This design was run with a modified .lib file in place of the original IHP SG13G2 PDK's. Gate delays, capacitances and power were changed (see the excerpt below), so these are not the results of the original IHP SG13G2. The PDK's .lef, .gds and wire RC files are unchanged.

## config.mk

```make
export PLATFORM = ihp-sg13g2
export DESIGN_NAME = fb_packetizer
export DESIGN_NICKNAME = d
export VERILOG_FILES = /design/src/rtl/fb_packetizer.sv
export SDC_FILE = /design/constraint.sdc
export NUM_CORES = 1
export LEC_CHECK = 0
export BUFFER_PORTS_ARGS = -buffer_cell sg13g2_buf_2
export CORE_ASPECT_RATIO = 0.75
export CORE_MARGIN = 18
export CORE_UTILIZATION = 30
export DETAILED_ROUTE_END_ITERATION = 7
export GPL_ROUTABILITY_DRIVEN = 0
export LIB_FILES = /design/modified/sg13g2_stdcell_typ_1p20V_25C.lib
export SLEW_MARGIN = 20
export SYNTH_ARGS = -nofsm -noshare
export SYNTH_HDL_FRONTEND = slang
export SYNTH_SLANG_ARGS = --single-unit
export TNS_END_PERCENT = 20
```

## constraint.sdc

```tcl
create_clock -name clk -period 1.8 [get_ports clk]
set_input_delay 0.36 -clock clk [delete_from_list [all_inputs] [get_ports clk]]
set_output_delay 0.36 -clock clk [all_outputs]
set_load 0.02 [all_outputs]
```

## src/rtl/fb_packetizer.sv

```systemverilog
// fb_packetizer: turns accepted pixels and frame_done requests into two-word
// packets (header, data) for the frame-buffer interface FIFO.
module fb_packetizer #(
    parameter int unsigned H_RES  = 640,
    parameter int unsigned V_RES  = 480,
    parameter int unsigned DATA_W = 32
) (
    input  logic                     clk,
    input  logic                     rst,
    input  logic                     px_valid,
    output logic                     px_ready,
    input  logic [$clog2(H_RES)-1:0] px_x,
    input  logic [$clog2(V_RES)-1:0] px_y,
    input  logic [23:0]              px_color,
    input  logic                     frame_done,
    input  logic                     fifo_full,
    output logic                     fifo_we,
    output logic [DATA_W-1:0]        fifo_wdata,
    output logic [1:0]               itf_packet_type,
    output logic [15:0]              frame_cnt,
    output logic                     oob_err
);

    typedef enum logic [2:0] {
        StIdle,
        StPxHdr,
        StPxData,
        StEofHdr,
        StEofData
    } state_e;

    localparam logic [1:0] TypeNone  = 2'b00;
    localparam logic [1:0] TypePixel = 2'b01;
    localparam logic [1:0] TypeEof   = 2'b10;

    state_e      state_q, state_d;
    logic        eof_pend_q, eof_pend_d;
    logic [29:0] addr_q, addr_d;
    logic [23:0] color_q, color_d;
    logic [15:0] frame_cnt_q, frame_cnt_d;
    logic        oob_err_q, oob_err_d;
    logic        px_in_range;
    logic        word_wr;
    logic [31:0] word;

    assign px_in_range = (32'(px_x) < H_RES) && (32'(px_y) < V_RES);

    // Word content depends only on registered state, so it stays put under fifo_full.
    always_comb begin
        px_ready        = (state_q == StIdle) && !eof_pend_q && !frame_done;
        word_wr         = (state_q != StIdle) && !fifo_full && !rst;
        word            = '0;
        itf_packet_type = TypeNone;
        unique case (state_q)
            StIdle: ;
            StPxHdr: begin
                word            = {TypePixel, addr_q};
                itf_packet_type = TypePixel;
            end
            StPxData: begin
                word            = {8'h00, color_q};
                itf_packet_type = TypePixel;
            end
            StEofHdr: begin
                word            = {TypeEof, 30'd0};
                itf_packet_type = TypeEof;
            end
            StEofData: begin
                word            = {16'h0000, frame_cnt_q};
                itf_packet_type = TypeEof;
            end
            default: ;
        endcase
    end

    assign fifo_we    = word_wr;
    assign fifo_wdata = DATA_W'(word);
    assign frame_cnt  = frame_cnt_q;
    assign oob_err    = oob_err_q;

    always_comb begin
        state_d     = state_q;
        eof_pend_d  = eof_pend_q | frame_done;
        addr_d      = addr_q;
        color_d     = color_q;
        frame_cnt_d = frame_cnt_q;
        oob_err_d   = oob_err_q;
        unique case (state_q)
            StIdle: begin
                // Entering EOF_HDR clears the pending flag and absorbs a coincident pulse.
                if (eof_pend_q) begin
                    state_d    = StEofHdr;
                    eof_pend_d = 1'b0;
                end else if (px_valid && px_ready) begin
                    addr_d  = 30'(px_y) * 30'(H_RES) + 30'(px_x);
                    color_d = px_color;
                    if (px_in_range) begin
                        state_d = StPxHdr;
                    end else begin
                        oob_err_d = 1'b1;
                    end
                end
            end
            StPxHdr:  if (word_wr) state_d = StPxData;
            StPxData: if (word_wr) state_d = StIdle;
            StEofHdr: if (word_wr) state_d = StEofData;
            StEofData: begin
                if (word_wr) begin
                    state_d     = StIdle;
                    frame_cnt_d = frame_cnt_q + 16'd1;
                end
            end
            default: state_d = StIdle;
        endcase
    end

    always_ff @(posedge clk) begin
        if (rst) begin
            state_q     <= StIdle;
            eof_pend_q  <= 1'b0;
            addr_q      <= '0;
            color_q     <= '0;
            frame_cnt_q <= '0;
            oob_err_q   <= 1'b0;
        end else begin
            state_q     <= state_d;
            eof_pend_q  <= eof_pend_d;
            addr_q      <= addr_d;
            color_q     <= color_d;
            frame_cnt_q <= frame_cnt_d;
            oob_err_q   <= oob_err_d;
        end
    end

endmodule

```

## ihp-sg13g2_excerpts/config.mk

```make
# From ihp-sg13g2/config.mk (excerpt)
# A value set with ?= is a default, which the design's own settings replace.
export DONT_USE_CELLS += \
sg13g2_lgcp_1 \
sg13g2_sighold \
sg13g2_slgcp_1 \
sg13g2_dfrbp_2
export MIN_ROUTING_LAYER    ?= Metal2
export MAX_ROUTING_LAYER    ?= Metal5
```

## ihp-sg13g2_excerpts/tech.lef

```lef
# From ihp-sg13g2/lef/sg13g2_tech.lef (excerpt)
LAYER Metal1
  TYPE ROUTING ;
  DIRECTION HORIZONTAL ;
  PITCH 0.42 ;
  WIDTH 0.16 ;
END Metal1
LAYER Metal2
  TYPE ROUTING ;
  DIRECTION VERTICAL ;
  PITCH 0.48 ;
  WIDTH 0.20 ;
END Metal2
LAYER Metal3
  TYPE ROUTING ;
  DIRECTION HORIZONTAL ;
  PITCH 0.42 ;
  WIDTH 0.20 ;
END Metal3
LAYER Metal4
  TYPE ROUTING ;
  DIRECTION VERTICAL ;
  PITCH 0.48 ;
  WIDTH 0.20 ;
END Metal4
LAYER Metal5
  TYPE ROUTING ;
  DIRECTION HORIZONTAL ;
  PITCH 0.42 ;
  WIDTH 0.20 ;
END Metal5
# From ihp-sg13g2/lef/sg13g2_stdcell.lef (excerpt)
SITE CoreSite
  CLASS CORE ;
  SIZE 0.48 BY 3.78 ;
END CoreSite
```

## ihp-sg13g2_excerpts/setRC.tcl

```tcl
# From ihp-sg13g2/setRC.tcl (excerpt)
# Resistance in kohm and capacitance in pF, per um of wire. Final timing uses extracted values instead.
set_layer_rc -layer Metal2 -resistance 2.53519E-03 -capacitance 1.69121E-04
set_layer_rc -layer Metal3 -resistance 1.54329E-03 -capacitance 1.82832E-04
set_layer_rc -layer Metal4 -resistance 6.31424E-04 -capacitance 1.66454E-04
set_layer_rc -layer Metal5 -resistance 6.84051E-04 -capacitance 8.57431E-05
set_wire_rc -signal -resistance 2.07259E-03 -capacitance 1.73072E-04
set_wire_rc -clock -resistance 2.48603E-03 -capacitance 1.44812E-04
```

## ihp-sg13g2_excerpts/modified/cells.lib

```liberty
/* modified .lib (not the original values) */
/* An excerpt, not the whole library; the values are the modified ones that the flow read. Cells:
   for some kinds of gate, the type with the most total area after synthesis of the first run. It
   also covers part of the worst setup path after layout of the first run. Delay tables are given
   for some arcs of that path, cut to the rows and columns near its slews and loads. Of an arc's
   conditions, only those that set its delay on the path are kept. The other tables are samples, cut
   to their first index points. Other cells, attributes and tables are omitted. */
/* /design/modified/sg13g2_stdcell_typ_1p20V_25C.lib (modified) */
library (sg13g2_stdcell_typ_1p20V_25C) {
  delay_model : table_lookup;
  capacitive_load_unit (1,pf);
  leakage_power_unit : "1pW";
  time_unit : "1ns";
  voltage_unit : "1V";
  input_threshold_pct_fall : 50;
  input_threshold_pct_rise : 50;
  nom_voltage : 1.2;
  output_threshold_pct_fall : 50;
  output_threshold_pct_rise : 50;
  slew_lower_threshold_pct_fall : 20;
  slew_lower_threshold_pct_rise : 20;
  slew_upper_threshold_pct_fall : 80;
  slew_upper_threshold_pct_rise : 80;
  power_lut_template (POWER_7x7ds1) {
    variable_1 : input_transition_time;
    variable_2 : total_output_net_capacitance;
  }
  lu_table_template (TIMING_DELAY_7x7ds1) {
    variable_1 : input_net_transition;
    variable_2 : total_output_net_capacitance;
  }
  power_lut_template (passive_POWER_7x1ds1) {
    variable_1 : input_transition_time;
  }
  cell (sg13g2_a21o_1) {
    area : 12.7008;
    pin (X) {
      direction : "output";
      function : "((A1*A2)+B1)";
      timing () {
        related_pin : "A1";
        timing_sense : positive_unate;
        timing_type : combinational;
        when : "!B1";
        cell_fall (TIMING_DELAY_7x7ds1) {
          index_1 ("0.0186, 0.0966");
          index_2 ("0.001, 0.0234");
          values ( \
            "0.114119, 0.193031", \
            "0.151173, 0.230925" \
          );
        }
      }
    }
    pin (A1) {
      direction : "input";
      capacitance : 0.00220124;
    }
    pin (A2) {
      direction : "input";
      capacitance : 0.00227395;
    }
    pin (B1) {
      direction : "input";
      capacitance : 0.00213162;
    }
  }
  cell (sg13g2_a21oi_1) {
    area : 9.072;
    cell_leakage_power : 116.767;
    pin (Y) {
      direction : "output";
      function : "!((A1*A2)+B1)";
      internal_power () {
        related_pin : "B1";
        rise_power (POWER_7x7ds1) {
          index_1 ("0.0186, 0.0966, 0.174");
          index_2 ("0.001, 0.0234");
          values ( \
            "0.00156539, 0.00187772", \
            "0.0015239, 0.00170401", \
            "0.0016314, 0.00165057" \
          );
        }
      }
    }
    pin (A1) {
      direction : "input";
      capacitance : 0.00244128;
    }
    pin (A2) {
      direction : "input";
      capacitance : 0.00247009;
    }
    pin (B1) {
      direction : "input";
      capacitance : 0.00233141;
    }
  }
  cell (sg13g2_and2_1) {
    area : 9.072;
    cell_leakage_power : 158.251;
    pin (X) {
      direction : "output";
      function : "(A*B)";
      timing () {
        related_pin : "A";
        timing_sense : positive_unate;
        timing_type : combinational;
        cell_rise (TIMING_DELAY_7x7ds1) {
          index_1 ("0.0186, 0.0966");
          index_2 ("0.001, 0.0234, 0.039");
          values ( \
            "0.0676235, 0.137784, 0.182361", \
            "0.100457, 0.17161, 0.216109" \
          );
        }
      }
    }
    pin (A) {
      direction : "input";
      capacitance : 0.00188149;
    }
    pin (B) {
      direction : "input";
      capacitance : 0.00187673;
    }
  }
  cell (sg13g2_buf_1) {
    area : 7.2576;
    cell_leakage_power : 148.928;
    pin (X) {
      direction : "output";
      function : "A";
    }
    pin (A) {
      direction : "input";
      capacitance : 0.00215022;
    }
  }
  cell (sg13g2_buf_2) {
    area : 9.072;
    pin (X) {
      direction : "output";
      function : "A";
      timing () {
        related_pin : "A";
        timing_sense : positive_unate;
        timing_type : combinational;
        cell_rise (TIMING_DELAY_7x7ds1) {
          index_1 ("0.0186, 0.0966");
          index_2 ("0.001, 0.0468");
          values ( \
            "0.0414905, 0.0933895", \
            "0.0691962, 0.121895" \
          );
        }
      }
    }
    pin (A) {
      direction : "input";
      capacitance : 0.0024883;
    }
  }
  cell (sg13g2_dfrbpq_1) {
    area : 48.9888;
    cell_leakage_power : 806.615;
    pin (Q) {
      direction : "output";
      function : "IQ";
      timing () {
        related_pin : "CLK";
        timing_sense : non_unate;
        timing_type : rising_edge;
        cell_rise (TIMING_DELAY_7x7ds1) {
          index_1 ("0.0186, 0.0966, 0.174");
          index_2 ("0.001, 0.0234, 0.039");
          values ( \
            "0.176633, 0.250358, 0.299305", \
            "0.219088, 0.293463, 0.342541", \
            "0.248094, 0.322332, 0.371398" \
          );
        }
      }
    }
    pin (CLK) {
      direction : "input";
      capacitance : 0.00193878;
      internal_power () {
        rise_power (passive_POWER_7x1ds1) {
          index_1 ("0.0186, 0.0966");
          values ( \
            "0.00596527, 0.00575667" \
          );
        }
      }
    }
    pin (D) {
      direction : "input";
      capacitance : 0.000993734;
    }
    pin (RESET_B) {
      direction : "input";
      capacitance : 0.00356066;
    }
    ff (IQ,IQN) {
      clear : "RESET_B'";
      clocked_on : "CLK";
      next_state : "D";
    }
  }
  cell (sg13g2_inv_1) {
    area : 5.4432;
    cell_leakage_power : 68.6735;
    pin (Y) {
      direction : "output";
      function : "!(A)";
      timing () {
        related_pin : "A";
        timing_sense : negative_unate;
        timing_type : combinational;
        cell_rise (TIMING_DELAY_7x7ds1) {
          index_1 ("0.0186, 0.0966");
          index_2 ("0.001, 0.0234, 0.039");
          values ( \
            "0.0199478, 0.08235, 0.124293", \
            "0.0386384, 0.123558, 0.167172" \
          );
        }
      }
    }
    pin (A) {
      direction : "input";
      capacitance : 0.00255203;
    }
  }
  cell (sg13g2_mux2_1) {
    area : 18.144;
    cell_leakage_power : 256.193;
    pin (X) {
      direction : "output";
      function : "(!S*A0)+(S*A1)";
      timing () {
        related_pin : "A0";
        timing_sense : positive_unate;
        timing_type : combinational;
        cell_rise (TIMING_DELAY_7x7ds1) {
          index_1 ("0.0186, 0.0966, 0.174");
          index_2 ("0.001, 0.0234");
          values ( \
            "0.0754296, 0.142855", \
            "0.109336, 0.177079", \
            "0.13241, 0.201005" \
          );
        }
      }
    }
    pin (A0) {
      direction : "input";
      capacitance : 0.00225225;
    }
    pin (A1) {
      direction : "input";
      capacitance : 0.00233653;
    }
    pin (S) {
      direction : "input";
      capacitance : 0.00409075;
    }
  }
  cell (sg13g2_nand2_1) {
    area : 7.2576;
    cell_leakage_power : 73.9335;
    pin (Y) {
      direction : "output";
      function : "!(A*B)";
      internal_power () {
        related_pin : "B";
        rise_power (POWER_7x7ds1) {
          index_1 ("0.0186, 0.0966");
          index_2 ("0.001, 0.0234");
          values ( \
            "0.00161125, 0.00173311", \
            "0.00148524, 0.00162067" \
          );
        }
      }
    }
    pin (A) {
      direction : "input";
      capacitance : 0.00219331;
    }
    pin (B) {
      direction : "input";
      capacitance : 0.00226337;
    }
  }
  cell (sg13g2_nand3_1) {
    area : 9.072;
    pin (Y) {
      direction : "output";
      function : "!(A*B*C)";
      timing () {
        related_pin : "C";
        timing_sense : negative_unate;
        timing_type : combinational;
        cell_fall (TIMING_DELAY_7x7ds1) {
          index_1 ("0.0186, 0.0966, 0.174");
          index_2 ("0.001, 0.0234");
          values ( \
            "0.07944, 0.267593", \
            "0.115221, 0.311031", \
            "0.138846, 0.347754" \
          );
        }
      }
    }
    pin (A) {
      direction : "input";
      capacitance : 0.00218863;
    }
    pin (B) {
      direction : "input";
      capacitance : 0.00228721;
    }
    pin (C) {
      direction : "input";
      capacitance : 0.00226417;
    }
  }
  cell (sg13g2_nor2_1) {
    area : 7.2576;
    cell_leakage_power : 135.165;
    pin (Y) {
      direction : "output";
      function : "!(A+B)";
    }
    pin (A) {
      direction : "input";
      capacitance : 0.00218929;
    }
    pin (B) {
      direction : "input";
      capacitance : 0.00210172;
    }
  }
  cell (sg13g2_nor4_2) {
    area : 21.7728;
    pin (Y) {
      direction : "output";
      function : "!(A+B+C+D)";
      timing () {
        related_pin : "B";
        timing_sense : negative_unate;
        timing_type : combinational;
        cell_rise (TIMING_DELAY_7x7ds1) {
          index_1 ("0.0186, 0.0966");
          index_2 ("0.001, 0.0468");
          values ( \
            "0.10853, 0.388833", \
            "0.134407, 0.416066" \
          );
        }
      }
    }
    pin (A) {
      direction : "input";
      capacitance : 0.00414639;
    }
    pin (B) {
      direction : "input";
      capacitance : 0.00411636;
    }
    pin (C) {
      direction : "input";
      capacitance : 0.00408388;
    }
    pin (D) {
      direction : "input";
      capacitance : 0.00398446;
    }
  }
  cell (sg13g2_o21ai_1) {
    area : 9.072;
    cell_leakage_power : 153.234;
    pin (Y) {
      direction : "output";
      function : "!((A1+A2)*B1)";
      timing () {
        related_pin : "A1";
        timing_sense : negative_unate;
        timing_type : combinational;
        cell_rise (TIMING_DELAY_7x7ds1) {
          index_1 ("0.0186, 0.0966, 0.174");
          index_2 ("0.001, 0.0234");
          values ( \
            "0.0588205, 0.196792", \
            "0.0839065, 0.225308", \
            "0.100218, 0.249713" \
          );
        }
      }
    }
    pin (A1) {
      direction : "input";
      capacitance : 0.00357384;
    }
    pin (A2) {
      direction : "input";
      capacitance : 0.00354104;
    }
    pin (B1) {
      direction : "input";
      capacitance : 0.00340221;
    }
  }
  cell (sg13g2_or2_1) {
    area : 9.072;
    cell_leakage_power : 98.8097;
    pin (X) {
      direction : "output";
      function : "(A+B)";
      timing () {
        related_pin : "B";
        timing_sense : positive_unate;
        timing_type : combinational;
        cell_rise (TIMING_DELAY_7x7ds1) {
          index_1 ("0.0186, 0.0966");
          index_2 ("0.001, 0.0234");
          values ( \
            "0.0542783, 0.122529", \
            "0.0898192, 0.158794" \
          );
        }
      }
    }
    pin (A) {
      direction : "input";
      capacitance : 0.00207375;
    }
    pin (B) {
      direction : "input";
      capacitance : 0.00192958;
    }
  }
  cell (sg13g2_tiehi) {
    area : 7.2576;
    cell_leakage_power : 77.2279;
    pin (L_HI) {
      direction : "output";
      function : "1";
    }
  }
  cell (sg13g2_xnor2_1) {
    area : 14.5152;
    cell_leakage_power : 206.453;
    pin (Y) {
      direction : "output";
      function : "!(A^B)";
      timing () {
        related_pin : "B";
        timing_sense : non_unate;
        timing_type : combinational;
        cell_fall (TIMING_DELAY_7x7ds1) {
          index_1 ("0.174, 0.3294, 0.6408");
          index_2 ("0.001, 0.0234, 0.039");
          values ( \
            "0.07999, 0.196495, 0.261676", \
            "0.0995539, 0.245788, 0.318934", \
            "0.122488, 0.322213, 0.412382" \
          );
        }
      }
    }
    pin (A) {
      direction : "input";
      capacitance : 0.0059591;
    }
    pin (B) {
      direction : "input";
      capacitance : 0.00539361;
    }
  }
}
```

(results with the modified .lib)
; ---- Cells and area after synthesis of the first run, for the excerpt's cell types
[synth_cell_usage]
columns = cell_type, n, total_area_um2
row1 = dfrbpq_1, 64, 3135.3
row2 = nand2_1, 109, 791.1
row3 = a21oi_1, 52, 471.7
row4 = o21ai_1, 37, 335.7
row5 = buf_1, 45, 326.6
row6 = xnor2_1, 20, 290.3
row7 = nor2_1, 37, 268.5
row8 = and2_1, 15, 136.1
row9 = nand3_1, 13, 117.9
row10 = inv_1, 15, 81.6
row11 = buf_2, 6, 54.4
row12 = a21o_1, 4, 50.8
row13 = or2_1, 4, 36.3
row14 = nor4_2, 1, 21.8
row15 = mux2_1, 1, 18.1
row16 = tiehi, 1, 7.3
row17 = other types (19), 116, 1369.0
row18 = all cells, 540, 7512.6

; ---- Slew, load and delay along the final worst setup path of the first run
; With extracted wires. A load is pins plus wire; the timer also models wire resistance, so a delay can differ from the table's value at that load.
[layout_launch]
path_type = input port to flip-flop
input_arrival_ns = 0.3600
[layout_arcs]
columns = cell_type, arc, edge_in_out, wire_delay_in_ns, input_slew_ns, fanout, load_cap_pF, arc_delay_ns, t_out_ns
row1 = buf_2, A->X, rise->rise, 0.0000, 0.0000, 6, 0.0211, 0.0574, 0.4174
row2 = buf_1, A->X, rise->rise, 0.0004, 0.0386, 8, 0.0279, 0.1009, 0.5187
row3 = or2_1, B->X, rise->rise, 0.0001, 0.0885, 3, 0.0096, 0.1127, 0.6316
row4 = nand3_1, C->Y, rise->fall, 0.0001, 0.0512, 1, 0.0067, 0.1432, 0.7748
row5 = a221oi_1, B1->Y, fall->rise, 0.0001, 0.1137, 1, 0.0063, 0.2173, 0.9922
row6 = xnor2_1, B->Y, rise->fall, 0.0000, 0.1855, 2, 0.0074, 0.1151, 1.1074
row7 = nor4_2, B->Y, fall->rise, 0.0000, 0.0666, 2, 0.0097, 0.1776, 1.2850
row8 = nor2b_2, A->Y, rise->fall, 0.0001, 0.1478, 3, 0.0102, 0.0672, 1.3523
row9 = a21o_1, A1->X, fall->fall, 0.0001, 0.0454, 1, 0.0036, 0.1362, 1.4885
row10 = a221oi_1, B2->Y, fall->rise, 0.0000, 0.0360, 1, 0.0020, 0.1518, 1.6403
[layout_capture]
arrival_time_ns = 1.6404
required_time_ns = 1.8318
setup_slack_ns = 0.1914

(results with the modified .lib)
==> metrics.txt, run 1 <==
outcome finished with violations; failing checks max-fanout violations; min Tclk post-route approximately 1.6 ns; synth unique cells 35; max cap viols 0; R2R setup slack about 0.22 ns; pre-CTS setup slack -0.0103 ns; CTS Hold Bufs 0; Worst slew margin 90.2%; TritonCTS Buffers 17; vias in the first global route between 4000 and 5000; Seq pwr share between 30% and 40%; largest net degree at the start of global routing 17; Yosys top cell by area dfrbpq_1; Sw Ratio around 25%; initial antenna violation count 0; die width roughly 220 um; nets between 700 and 800; Die Y 173 um; synthesized instance count 540; die area approximately 38000 um2; GRT Util Overall 6.16%; RSZ-0062 raised after global routing false; final period utilization between 80% and 90%; vias per cell roughly 5.4; Max Slew Vio Count 0; tap cell count 0; hpwl dp between 10000 and 15000 um; DRT antenna net count 0; Top Ports 101; CTS H-tree depth 4; setup violators final 0; Final Hold Viols 0; antenna cells 0; first-pass GRT wire length 27100 um; Synth area leaders dfrbpq_1, nand2_1, a21oi_1; Worst-Skew Late Latency about 0.2 ns; CTS tree built; reg2reg end frame_cnt[15]; mux share of post-synthesis cell area 0.242%; Min Hold Slack approximately 0.33 ns; largest family of logic cells by synthesized area simple AND/OR/NAND/NOR gates; Critical Path Fanout Max 8; Synth Cell Area about 7500 um2; clock root cell buf_8; Setup crit end addr_q[17]; initial drt markers approximately 160; Reg2Reg Depth 9; post-DR wirelength/cell 23.4 um; Critical Path AT 1.64 ns; layout cell share with drive strength beyond 1 ~16%; Worst Setup End Kind register; CP Launch Type input port; Synth Register Bits between 60 and 70; Comb pwr share a little over an eighth; HP Class reg2reg; max-fanout violation count 1; Max Freq between 600 and 700 MHz; detailed-route via count about 4000; XOR/XNOR Fraction of Synth Area under 10%; CORE AREA 24800 um2; internal power between 2000 and 2500 uW; CTS clk-pin slew, worst paths 0.02 ns; Req. time, crit path about 1.8 ns; Seq/Total Area, Yosys approximately two fifths; Peak VDD IR approximately 0.0026 V; worst-margin pin slew between 0.2 and 0.25 ns; # port buffers 94; post-synthesis compound-gate area fraction between 15 and 20%; Yosys top cell area share approximately two fifths; simple-gate area share of the yosys netlist a little over a quarter; Initial Util 30.3%; Setup Crit Path Kind in2reg; drt pass-1 iters 5; Avg Cell Area, Syn about 14 um2; predominant post-synthesis flop cell dfrbpq_1; yosys warns 1; clock skew between 0.005 and 0.006 ns; remaining global-route overflow 0; clock power share about half; crit path from px_y[1]; number of fill cells between 1500 and 2000; Psw between 700 and 800 uW; final WL 17400 um; leakage power roughly 1.3 uW; post-cts repair resize count 0; Critical R2R Launch state_q[0]; clk sinks 64; Residual DRC 0; # rows 36; power per cell area 301 nW/um2; final worst setup slack 0.191 ns; # Post-CTS Setup Buffers 0; Area growth syn-to-layout 29.2%; CTS max path bufs 2
cells in the final DEF, fill, tap and decap left out:
master / n
xnor2_1: 20
nand2_1: 109
a21oi_1: 52
buf_1: 75
buf_16: 16
nor4_2: 1
buf_8: 2
a221oi_1: 8
a22oi_1: 22
nor2b_1: 12
dfrbpq_1: 64
mux2_1: 1
nand3b_1: 5
o21ai_1: 37
or3_1: 2
nor2_2: 2
nand2b_1: 7
and4_1: 1
tielo: 6
nor3_1: 15
tiehi: 64
buf_2: 96
nor3_2: 1
and2_1: 15
a21o_1: 4
xor2_1: 17
nand3_1: 13
or2_2: 1
nor2b_2: 1
and3_2: 1
nand4_1: 11
inv_1: 15
or2_1: 4
and3_1: 4
nor2_1: 37
cells in the mapped netlist, drive strengths merged (4+ instances only):
library cell / number
a221oi: 8
or2: 5
a21oi: 52
nand4: 11
xor2: 17
a22oi: 22
nand2: 109
dfrbpq: 64
nand3: 13
xnor2: 20
o21ai: 37
nand2b: 7
buf: 56
a21o: 4
nand3b: 5
nor2: 39
nor2b: 13
and2: 15
inv: 15
and3: 5
nor3: 16
sequential cells by signal, indices dropped and copies added (netlist names):
register    cells
color_q        24
addr_q         19
frame_cnt      16
state_q         3
eof_pend_q      1
oob_err         1
power by group through the flow:
stage | Clock (uW) | Sequential, uW | Combinational [uW]
2_1_floorplan | 0 | 1110 | 252
3_3_place_gp | 0 | 1120 | 385
3_5_place_dp | 0 | 1120 | 386
4_1_cts | 1450 | 1110 | 388
5_1_grt | 1510 | 1120 | 444
6_report | 1430 | 1110 | 387
logic make-up after synthesis:
family,Yosys count
flops,64
compound gates,123
simple gates,242
xor+xnor,37
mux,1
buf+inv,71
other cells,2
metrics by stage:
stage	cell area, um2	TNS, ns	util, %	instances	power, uW
6_report	9710	0	39.1	741	2930
4_1_cts	9700	0	39.1	739	2950
3_3_place_gp	8950	0	36.0	722	1500
3_5_place_dp	8950	-0.0103	36.0	722	1500
5_1_grt	9710	0	39.1	741	3070
2_1_floorplan	8010	0	-	608	1360
worst max-delay path: stages:
cell and delay [ns]:
buf_2 0.06, buf_1 0.10, or2_1 0.11, nand3_1 0.14
a221oi_1 0.22, xnor2_1 0.12, nor4_2 0.18, nor2b_2 0.07
a21o_1 0.14, a221oi_1 0.15
metal layers:
| layer | share of wire, % | wire [um] | track usage (%) | vias to the layer above |
|---|---|---|---|---|
| Metal1 | - | - | - | 2187 |
| Metal2 | 48 | 8310 | 13.4 | 1760 |
| Metal3 | 51 | 8880 | 11.4 | 36 |
| Metal4 | 0.89 | 155 | 0 | 0 |
| Metal5 | 0 | 0 | 0 | - |
worst min-delay path by stage:
| stage | start | end | cells after the start |
|---|---|---|---|
| 3_5_place_dp | addr_q[7] | addr_q[7] | 2 |
| 4_1_cts | px_color[4] | color_q[4] | 3 |
| 3_3_place_gp | addr_q[13] | addr_q[13] | 2 |
| 6_report | addr_q[13] | addr_q[13] | 2 |
| 5_1_grt | px_color[16] | color_q[16] | 3 |
| 2_1_floorplan | addr_q[7] | addr_q[7] | 2 |
cell type report:
type                            instances  area [um2]  area share [%]
Clock buffer                           17         749            7.72
Inverter                               15        81.6           0.841
Multi-Input combinational cell        403        3800            39.1
Sequential cell                        64        3140            32.3
Tie cell                               70         508            5.23
Timing Repair Buffer                  172        1440            14.8
Note: power is estimated with default switching activity, not from simulation.
==> run 2, diff against run 1 <==
Settings changed: CORE_UTILIZATION 30 to 50, PLACE_DENSITY_LB_ADDON from default to 0.08.
(results with the modified .lib)
==> metrics.txt, run 2 (synthesis results as in run 1) <==
outcome finished with violations; failing checks max-fanout violations; HP Class reg2reg; post-DR wirelength/cell 22.9 um (-2.3%); Finished Cell Area 9710 um2 (about the same); final WL 17000 um (-2.2%); Area growth syn-to-layout 29.3% (about the same); CTS max path bufs 2 (unchanged); clock skew 0.0151 ns (+0.00992 ns); Worst Setup End Kind register; initial antenna violation count 0 (unchanged); R2R setup slack 0.17 ns (-0.05 ns); Hold Crit Depth 2 (unchanged); Critical Path Fanout Max 7 (-1); Req. time, crit path 1.83 ns (about the same); CP Launch Type input port; CTS tree built; Die Y 142 um (-18%); # rows 27 (-25%); crit path from px_y[1]; CTS H-tree depth 4 (unchanged); max cap viols 0 (unchanged); Worst-Skew Late Latency 0.20 ns (about the same); detailed-route via count 4168 (+4.6%); DRT Metal2 WL 8310 um (about the same); Residual DRC 0 (unchanged); Max Slew Vio Count 0 (unchanged); die area 25200 um2 (-33%); pre-CTS setup slack -0.0728 ns (-0.0625 ns); Area after DPL 8960 um2 (+0.18%); most common cell after layout, fill and taps aside nand2_1; DRT antenna net count 0 (unchanged); Critical R2R Launch state_q[0]; Setup Crit Path Kind in2reg; TritonCTS Buffers 17 (unchanged); CORE AREA 14400 um2 (-42%); final worst setup slack 0.122 ns (-0.0699 ns); initial drt markers 275 (+75%); CTS Hold Bufs 0 (unchanged); final period utilization 93.2% (+3.9 points); Max Freq 596 MHz (-4.2%); Reg2Reg Depth 8 (-1); largest net degree at the start of global routing 17 (unchanged); # port buffers 94 (unchanged); # Post-CTS Setup Buffers 0 (unchanged); vias in the first global route 4331 (+2.1%); Metal4 routed wirelength 341 um (+120%); highest routed metal layer Metal4; RSZ-0062 raised after global routing false; CTS clk-pin slew, worst paths 0.02 ns (about the same); Top Ports 101 (unchanged); first-pass GRT wire length 27100 um (-0.24%); drt pass-1 iters 4 (-1); hpwl dp 13700 um (-2.4%); antenna cells 0 (unchanged); remaining global-route overflow 0 (unchanged); Biggest register color_q; worst-margin pin slew 0.340 ns (+0.0928 ns); max reg flops 24 (unchanged); Final Hold Viols 0 (unchanged); clk sinks 64 (unchanged); Critical Path AT 1.71 ns (+0.07 ns); min Tclk post-route 1.68 ns (+0.0699 ns); max-fanout violation count 1 (unchanged); Peak VDD IR 0.0106 V (+310%); Initial Util 52.2% (+22 points); setup violators final 0 (unchanged); Worst slew margin 86.5% (-3.7 points); most frequent cells in the layout nand2_1, buf_2, buf_1, dfrbpq_1, tiehi; tap cell count 0 (unchanged); routed length on Metal3 8320 um (-6.3%); vias per cell 5.62 (+4.5%); hold_sp oob_err; die width 178 um (-19%); clock root cell buf_8; post-cts repair resize count 0 (unchanged); leakage power 0.466 uW (-64%); layout cell share with drive strength beyond 1 16.6% (+0.25 points); nets 792 (+0.13%); GRT Util Overall 9.25% (+3.1 points); power per cell area 301 nW/um2 (-0.19%)
-- run 2: changes by cell type in the layout (fill, tap and decap cells not counted), sizes merged --
cell	change
buf	+1
-- run 2: critical path, cell delays in order --
cell and delay (ns):
buf_2 0.05, buf_1 0.10, or2_1 0.12, nand3_1 0.14
a221oi_1 0.27, xnor2_1 0.12, nor4_2 0.18, nor2b_2 0.07
a21o_1 0.15, a221oi_1 0.15
-- run 2: worst paths after layout --
path / to
hold reg to reg: oob_err
setup / recovery: addr_q[17]
hold / removal: oob_err
setup reg to reg: frame_cnt[15]
-- run 2: metal layers --
metal   GRT usage, %  vias to the layer above
Metal5             0                        -
Metal2          21.8                     1892
Metal3          15.9                       80
Metal4             0                        0
Metal1             -                     2196
-- run 2: metrics by stage --
| stage | setup TNS, ns | cells | power, uW | hold WS (ns) | util, % |
|---|---|---|---|---|---|
| after floorplan | 0 | 608 | 1360 | 0.305 | - |
| after global placement | 0 | 725 | 1490 | 0.316 | 62.2 |
| after detailed placement | -0.124 | 725 | 1500 | 0.321 | 62.2 |
| after CTS | 0 | 742 | 2930 | 0.325 | 67.4 |
| after global routing | 0 | 742 | 3060 | 0.318 | 67.4 |
| final | 0 | 742 | 2920 | 0.325 | 67.4 |
-- run 2: power breakdown --
part           switching (uW)  internal, uW
sequential               21.6          1090
combinational             252           136
clock                     449           973
-- run 2: area by class of cell --
cell class                      instances  area (um2)
Fill cell                             721        4690
Multi-Input combinational cell        403        3800
Sequential cell                        64        3140
Timing Repair Buffer                  173        1440
Clock buffer                           17         749
Tie cell                               70         508
Inverter                               15        81.6
